$ cat config.mk
export PLATFORM = ihp-sg13g2
export DESIGN_NAME = hash_func
export DESIGN_NICKNAME = d
export VERILOG_FILES = /design/src/rtl/hash_func_pkg.sv /design/src/rtl/hash_func_seq_divider.sv /design/src/rtl/hash_func.sv
export SDC_FILE = /design/constraint.sdc
export NUM_CORES = 1
export LEC_CHECK = 0
export BUFFER_PORTS_ARGS = -buffer_cell sg13g2_buf_2
export CORE_MARGIN = 22
export CORE_UTILIZATION = 49
export CTS_BUF_LIST = sg13g2_buf_8 sg13g2_buf_16
export CTS_CLUSTER_DIAMETER = 40
export DETAILED_ROUTE_END_ITERATION = 10
export PLACE_DENSITY = 0.77
export SYNTH_ARGS = -nofsm -noshare
export SYNTH_HDL_FRONTEND = slang
export SYNTH_SLANG_ARGS = --single-unit
$ cat constraint.sdc
create_clock -name clock -period 1.45 [get_ports clock]
set_input_delay 0.2175 -clock clock [delete_from_list [all_inputs] [get_ports clock]]
set_output_delay 0.2175 -clock clock [all_outputs]
set_load 0.01 [all_outputs]
$ cat src/rtl/hash_func_pkg.sv
// Shared defaults and FSM state type for the cuckoo-hash index generator.
package hash_func_pkg;

  localparam int DEF_KEY_W   = 32;
  localparam int DEF_HASH_W  = 32;
  localparam int DEF_T1_SIZE = 11;
  localparam int DEF_T2_SIZE = 22;

  typedef enum logic [1:0] {
    IDLE,
    DIV1,
    DIV2,
    DONE
  } hash_state_e;

  // One extra bit so the shifted partial remainder never overflows before the compare.
  function automatic int rem_width(input int a, input int b);
    return $clog2((a > b) ? a : b) + 1;
  endfunction

endpackage

$ cat src/rtl/hash_func_seq_divider.sv
// Generic restoring shift-subtract divider: one quotient bit per cycle, DATA_W cycles.
// The first iteration happens on the start edge; done stays high until the next start.
module seq_divider #(
  parameter int DATA_W = 32,
  parameter int DIV_W  = 6
) (
  input  logic              clk,
  input  logic              rst_n,
  input  logic              start,
  input  logic [DATA_W-1:0] dividend,
  input  logic [DIV_W-1:0]  divisor,
  output logic              done,
  output logic [DATA_W-1:0] quotient,
  output logic [DIV_W-1:0]  remainder
);

  localparam int CNT_W = $clog2(DATA_W + 1);
  localparam logic [CNT_W-1:0] LAST = CNT_W'(DATA_W);

  logic [CNT_W-1:0]  count_q;
  logic              loaded_q;
  logic [DIV_W-1:0]  rem_q, dsr_q;
  logic [DATA_W-1:0] quo_q;
  logic [DIV_W-1:0]  src_rem, src_dsr, trial, rem_d;
  logic [DATA_W-1:0] src_quo, quo_d;

  // The divisor is captured at start so the caller may change it mid-run.
  always_comb begin
    src_rem = start ? '0 : rem_q;
    src_quo = start ? dividend : quo_q;
    src_dsr = start ? divisor : dsr_q;
    trial   = {src_rem[DIV_W-2:0], src_quo[DATA_W-1]};
    if (trial >= src_dsr) begin
      rem_d = trial - src_dsr;
      quo_d = {src_quo[DATA_W-2:0], 1'b1};
    end else begin
      rem_d = trial;
      quo_d = {src_quo[DATA_W-2:0], 1'b0};
    end
  end

  always_ff @(posedge clk or negedge rst_n) begin
    if (!rst_n) begin
      count_q  <= '0;
      loaded_q <= 1'b0;
      rem_q    <= '0;
      dsr_q    <= '0;
      quo_q    <= '0;
    end else if (start) begin
      count_q  <= CNT_W'(1);
      loaded_q <= 1'b1;
      rem_q    <= rem_d;
      dsr_q    <= divisor;
      quo_q    <= quo_d;
    end else if (loaded_q && count_q != LAST) begin
      count_q  <= count_q + CNT_W'(1);
      rem_q    <= rem_d;
      quo_q    <= quo_d;
    end
  end

  assign done      = loaded_q && (count_q == LAST);
  assign quotient  = quo_q;
  assign remainder = rem_q;

endmodule

$ cat src/rtl/hash_func.sv
// Cuckoo-hash index generator: hash1 = key % T1_SIZE, hash2 = (key / T1_SIZE) % T2_SIZE,
// computed by one shared sequential divider run twice.
module hash_func
  import hash_func_pkg::*;
#(
  parameter int KEY_W   = DEF_KEY_W,
  parameter int HASH_W  = DEF_HASH_W,
  parameter int T1_SIZE = DEF_T1_SIZE,
  parameter int T2_SIZE = DEF_T2_SIZE
) (
  input  logic              clock,
  input  logic              reset_n,
  input  logic [KEY_W-1:0]  key,
  input  logic              in_valid,
  output logic              in_ready,
  output logic [HASH_W-1:0] hash1,
  output logic [HASH_W-1:0] hash2,
  output logic              out_valid,
  output hash_state_e       state_dbg
);

  // Handshake: a key is taken on any rising edge with in_valid & in_ready; in_ready is
  // high only in IDLE, in_valid while busy is ignored, out_valid is a one-cycle pulse.
  localparam int REM_W = rem_width(T1_SIZE, T2_SIZE);

  hash_state_e       state_q, state_d;
  logic              div_start, div_done;
  logic [KEY_W-1:0]  div_dividend, div_quotient;
  logic [REM_W-1:0]  div_divisor, div_remainder, r1_q;

  assign in_ready  = (state_q == IDLE);
  assign state_dbg = state_q;

  always_comb begin
    state_d      = state_q;
    div_start    = 1'b0;
    div_dividend = key;
    div_divisor  = REM_W'(T1_SIZE);
    case (state_q)
      IDLE: begin
        if (in_valid) begin
          state_d   = DIV1;
          div_start = 1'b1;
        end
      end
      DIV1: begin
        // Second pass divides the first quotient by the table-2 size.
        div_dividend = div_quotient;
        div_divisor  = REM_W'(T2_SIZE);
        if (div_done) begin
          state_d   = DIV2;
          div_start = 1'b1;
        end
      end
      DIV2: begin
        div_divisor = REM_W'(T2_SIZE);
        if (div_done) state_d = DONE;
      end
      DONE:    state_d = IDLE;
      default: state_d = IDLE;
    endcase
  end

  always_ff @(posedge clock or negedge reset_n) begin
    if (!reset_n) begin
      state_q   <= IDLE;
      r1_q      <= '0;
      hash1     <= '0;
      hash2     <= '0;
      out_valid <= 1'b0;
    end else begin
      state_q   <= state_d;
      out_valid <= (state_q == DONE);
      if (state_q == DIV1 && div_done) r1_q <= div_remainder;
      if (state_q == DONE) begin
        hash1 <= HASH_W'(r1_q);
        hash2 <= HASH_W'(div_remainder);
      end
    end
  end

  seq_divider #(
    .DATA_W (KEY_W),
    .DIV_W  (REM_W)
  ) u_div (
    .clk       (clock),
    .rst_n     (reset_n),
    .start     (div_start),
    .dividend  (div_dividend),
    .divisor   (div_divisor),
    .done      (div_done),
    .quotient  (div_quotient),
    .remainder (div_remainder)
  );

endmodule

## After elaboration in Yosys (flattened, before gate mapping)

Cells that the tools add are included.

| cells by class | value |
|---|---|
| $add $sub $neg | 2 |
| $lt $le $gt $ge | 1 |
| equal/unequal tests | 8 |
| muxes and demuxes | 20 |
| reductions and logical operators | 7 |

Operators by type and width:

| operator | number |
|---|---|
| 32-bit 2-to-1 mux | 4 |
| 6-bit 2-to-1 mux | 6 |
| 5-bit 2-to-1 mux | 2 |
| 2-bit case mux with 4 select lines | 1 |
| 6-bit by 1-bit adder with 6-bit output (second input constant) | 1 |
| 6-bit equality test (second input constant) | 1 |
| 6-bit greater-or-equal comparator | 1 |
| 2-bit 2-to-1 mux | 3 |
| 2-bit inequality test (second input constant) | 3 |
| 6-bit inequality test (second input constant) | 1 |
| 6-bit subtractor | 1 |
| 2-bit equality test (second input constant) | 2 |
| 1-bit logical AND | 3 |
| 1-bit 2-to-1 mux | 3 |
| 3-bit AND reduction | 1 |
| 2-bit by 1-bit equality test with 1-bit output (second input constant) | 1 |
| 2-bit zero test | 1 |
| 1-bit case mux with 2 select lines | 1 |
| 2-bit nonzero test | 1 |
| 2-bit OR reduction | 1 |

| word-level totals | value |
|---|---|
| bits in registers | 72 |
| input bits | 35 |
| output and inout bits | 68 |
| word-level logic and storage cells | 48 |

## Longest topological paths before layout

| logic depth | value |
|---|---|
| depth in word-level cells | 9 |
| mapped depth | 10 |
| mapped depth without buffers | 8 |

## Modules after synthesis

Synthesis repeated with hierarchy kept, for this count alone.

| second synthesis, totals | value |
|---|---|
| cell total of the unflattened synthesis | 458 |
| area total of the unflattened synthesis | 7,604.0 sq um |

Modules (own cells, without submodules):

| module | instances | cells an instance | area each (sq um) | sequential area each (sq um) |
|---|---|---|---|---|
| seq_divider | 1 | 312 | 4,947.7 | 2,498.4 |
| hash_func | 1 | 146 | 2,656.3 | 1,028.8 |

## Least setup slack after synthesis

No wires, ideal clock.

| timing path | value |
|---|---|
| path kind | register to register |
| start | register state_q[1] (netlist: state_dbg[1]) |
| end | register u_div.rem_q[4] (netlist: u_div.remainder[4]) |
| setup time | 0.127 ns |
| arrival time | 1.429 ns |
| required time | 1.323 ns |
| setup slack | -0.105 ns |
| cell stages (with the launch flop) | 10 |
| path buffers | 1 |
| clock period less this slack | 1.555 ns |
| cells stage by stage | dfrbpq_1 -> buf_8 -> nand2b_2 -> o21ai_1 -> a21o_1 -> a221oi_1 -> nor2_2 -> nor3_2 -> mux2_1 -> o21ai_1 |

| on the way | value |
|---|---|
| word-level cells in the longest chain between the ends | 8 |
| elaborated cells on any way between the ends | 16 |
| classes of those cells | add/sub: 1; order compare: 1; eq/ne: 2; mux: 9; reduce/logical: 3 |

RTL lines:

| what | line | RTL |
|---|---|---|
| start, declared | hash_func.sv:26 | `hash_state_e state_q, state_d;` |
| start signal, assigned | hash_func.sv:72 | `state_q <= state_d;` |
| 2-bit by 1-bit equality test with 1-bit output / 2-bit equality test (equally long branches) | hash_func.sv:39 | `case (state_q)` |
| 2-bit OR reduction (no line) | - |  |
| 5-bit 2-to-1 mux | hash_func.sv:39 |  |
| 6-bit 2-to-1 mux | - |  |
| 6-bit subtractor / 6-bit greater-or-equal comparator (equally long branches) | hash_func_seq_divider.sv:34, hash_func_seq_divider.sv:33 |  |
| 6-bit 2-to-1 mux | hash_func_seq_divider.sv:33 | `if (trial >= src_dsr) begin` |
| 6-bit 2-to-1 mux | hash_func_seq_divider.sv:55 | `end else if (loaded_q && count_q != LAST) begin` |
| 6-bit 2-to-1 mux | hash_func_seq_divider.sv:49 | `end else if (start) begin` |
| end signal, assigned | hash_func_seq_divider.sv:52 | `rem_q <= rem_d;` |
| end signal, assigned | hash_func_seq_divider.sv:57 | `rem_q <= rem_d;` |
| end, declared | hash_func_seq_divider.sv:22 | `logic [DIV_W-1:0] rem_q, dsr_q;` |

Several ways; a longest one is shown, not always the timed one. The select of a mux whose other input is x is not followed.
A chain may end at the register's enable or synchronous reset.

## Final worst setup path

Ends and elaborated chain as after synthesis.

==> results.md <==
- First-pass GRT wire length: 21.40 mm
- RSZ-0062 raised after global routing: yes
- Reg2reg setup slack: -0.07 ns
- Clock Latency Late Sink: 0.29 ns
- Vias per cell: 5.511
- GP Congestion: between 0.5 and 0.6
- Max Cap Viol: 0
- Peak supply drop: 11950 uV
- Worst-case clock skew: 0.008420 ns
- Slew at the pin closest to its max-slew limit: 0.2345 ns
- Share of layout cells above drive strength 1: 19.13%
- Chip height: 162.4 um
- Slew HR: about 91%
- Status: complete, but fails checks
- Inserted Clock Buffers: 17
- WL/cell: 25.77 um
- Antenna diode count: 0
- Final setup viols: 7
- Vias: 2910
- Register area share after synthesis: 51.32%
- Dpl hpwl: 10.57 mm
- Critical Path Source Type: flop
- Distinct cell type count after synthesis: 34
- Max FO, Critical Path: 5
- Iteration-0 DRC count of the detailed router: about 170
- Pwr dens: about 800 nW/um2
- Post-Syn Instances: 376
- Clk slew on worst S/H paths: 0.03 ns
- Max-fanout violation count: 1
- Largest area contributor in the netlist: dfrbpq_1
- Top cell by count, worst path: o21ai_1
- Critical path, cell by cell: nand2b_2 > o21ai_1 > a21o_1 > a221oi_1 > buf_2 > a21oi_2 > buf_4 > nor4_2 > a22oi_1 > o21ai_1
- Largest net degree at the start of global routing: 17
- Vias in the first global route: around 3200
- Area Overhead vs Synth: 27.75%
- Design area: about 8800 um2
- Yosys top cell area share: approximately half
- All-layer global routing usage: just over 7%
- Tmin final: 1.518 ns
- Placed Area: 7751 um2
- DP Worst Slack: -0.09944 ns
- Top FF cell, synth: dfrbpq_1
- Initial core utilization: 49.67%
- Post-Route WL: 13.61 mm
- Avg Inst Size Synth: between 15 and 20 um2
- Mapped Area: 6873 um2
- Fin crit share: 104.7%
- Highest Clock Rate: 659.0 MHz
- Core footprint: 13840 um2
- Total gr overflow: 0
- Yosys warns: 1
- Placed Instances: 481
- Die width: ~160 um
- # rows: 31
- Fillers: 662
- Top post-synthesis cells by area: dfrbpq_1, mux2_1, buf_1, o21ai_1, nand2_1
- Flops & latches, synth: 72
- Number of routed nets with antenna violations: 0
- Pwr Total: 7004 uW
- Final net count: 550
- Leakage Power: about 0.38 uW
- Initial antenna violation count: 0
- Worst-case clock buffer depth: 2
- Worst Path Required: 1.60 ns
- Hold Crit Class: input port to flop
- CTS Hold Bufs: 0
- Layout Cells excl Fill: 528
- CTS tree: done
- Final slew viol count: 0
- Setup CP Type: flop to flop
- Crit. End Element: flop
- Die ar.: about 26000 um2
- Post-route setup slack: -0.06756 ns
- I/O pins: about 100
- Failing checks: max-fanout violations, negative setup slack
- TritonRoute pass-1 iters: 4
- N_taps: 0
- Critical path's largest stage delay: 0.20 ns
- H-tree depth: 4
- Worst Path Arrival: 1.67 ns
- Port Buf Inserts: 50
- Final hold viol count: 0
- Min Hold Slack: roughly 0.13 ns
- CTS Sinks: 72
- Clk root buf: buf_8
- Slowest CP cell: dfrbpq_2
- # DRC: 0
[metal layers]
layer	up-vias	GRT usage [%]	wire (um)
Metal1	1532	-	-
Metal2	1281	18.74	7171
Metal3	97	10.96	5793
Metal4	0	0.1913	641
Metal5	-	0	0
[cell usage after synthesis, types with 5 or more instances]
cell	n
o21ai_1	25
buf_1	63
inv_1	15
nand3_1	7
a22oi_1	5
nand2_1	31
nor2_1	21
a21o_1	5
dfrbpq_1	72
mux2_1	75
nor2b_1	9
a21oi_1	9
[critical path, delay by kind of cell (launching register included)]
kind | cells | cell delay (ns)
AND/OR/NAND/NOR | 2 | 0.29
AO/OA/AOI/OAI | 6 | 0.65
buffers and inverters | 2 | 0.24
flip-flops | 1 | 0.20
[flip-flops by register name, indices dropped and copies added, names as in the netlist]
register / cells
u_div.loaded_q: 1
u_div.count_q: 6
u_div.remainder: 6
out_valid: 1
r1_q: 6
state_dbg: 2
u_div.dsr_q: 6
hash1: 6
hash2: 6
u_div.quotient: 32
[path summary, 6_finish.rpt]
kind / startpoint / to / cells past startpoint
max: state_dbg[1]$_DFFE_PN0P_ / u_div.remainder[4]$_DFFE_PN0P_ / 10
min: in_valid / state_dbg[0]$_DFFE_PN0P_ / 3
max reg2reg: state_dbg[1]$_DFFE_PN0P_ / u_div.remainder[4]$_DFFE_PN0P_ / 10
min reg2reg: r1_q[1]$_DFFE_PN0P_ / r1_q[1]$_DFFE_PN0P_ / 2
max in group asynchronous: reset_n / hash1[3]$_DFFE_PN0P_ / 3
min in group asynchronous: reset_n / u_div.quotient[10]$_DFFE_PN0P_ / 2
[layout make-up]
type	count	area, um2	share of cell area, %
flip-flops and latches	72	3531	40.21
multi-input cells	220	2780	31.66
repair buffers	137	1179	13.43
clock buffers	17	749.3	8.535
tie cells	52	377.4	4.298
clock inverters	15	81.65	0.9299
inverters	15	81.65	0.9299
[repair_timing]
| item | 4_1_cts | 5_1_grt |
|---|---|---|
| setup endpoints to repair | 35 | 40 |
| pin swaps | 12 | 7 |
| gates resized for setup | 9 | 7 |
| setup buffers | 8 | 7 |
[metrics by stage]
step	util [%]	setup TNS, ns
CTS	62.80	-0.05033
global placement	56.02	-0.4341
detailed placement	56.02	-1.111
floorplan	-	-0.09088
global route	63.45	-1.017
finish	63.45	-0.3372
[logic make-up after synthesis]
| family | count (synthesis) | share of synthesized area, % |
|---|---|---|
| compound gates | 47 | 6.835 |
| xor+xnor | 7 | 1.478 |
| buf+inv | 83 | 8.791 |
| flops | 72 | 51.32 |
| mux | 75 | 19.80 |
| other cells | 1 | 0.1056 |
| simple gates | 91 | 11.67 |
[layout by cell type (no fill, tap or decap), drive strengths merged]
cell / Yosys / routed
nand2b: 3 / 3
a21oi: 10 / 10
a22oi: 5 / 5
xor2: 3 / 3
buf: 68 / 154
nand4: 3 / 3
nor3: 4 / 4
dfrbpq: 72 / 72
xnor2: 4 / 4
nor4: 4 / 4
a221oi: 2 / 2
or4: 1 / 1
and2: 2 / 2
and4: 1 / 1
nand2: 31 / 31
mux2: 75 / 75
inv: 15 / 30
nand3: 7 / 7
nor2: 22 / 22
tielo: 1 / 52
or3: 2 / 2
o21ai: 25 / 25
nor2b: 10 / 10
nand3b: 1 / 1
a21o: 5 / 5
[report_power, final]
| part | switching (uW) | internal, uW |
|---|---|---|
| logic | 559 | 628 |
| registers | 188 | 3260 |
| clock network | 687 | 1680 |
| total | 1430 | 5570 |
No activity file was read; power rests on OpenSTA's default activity.
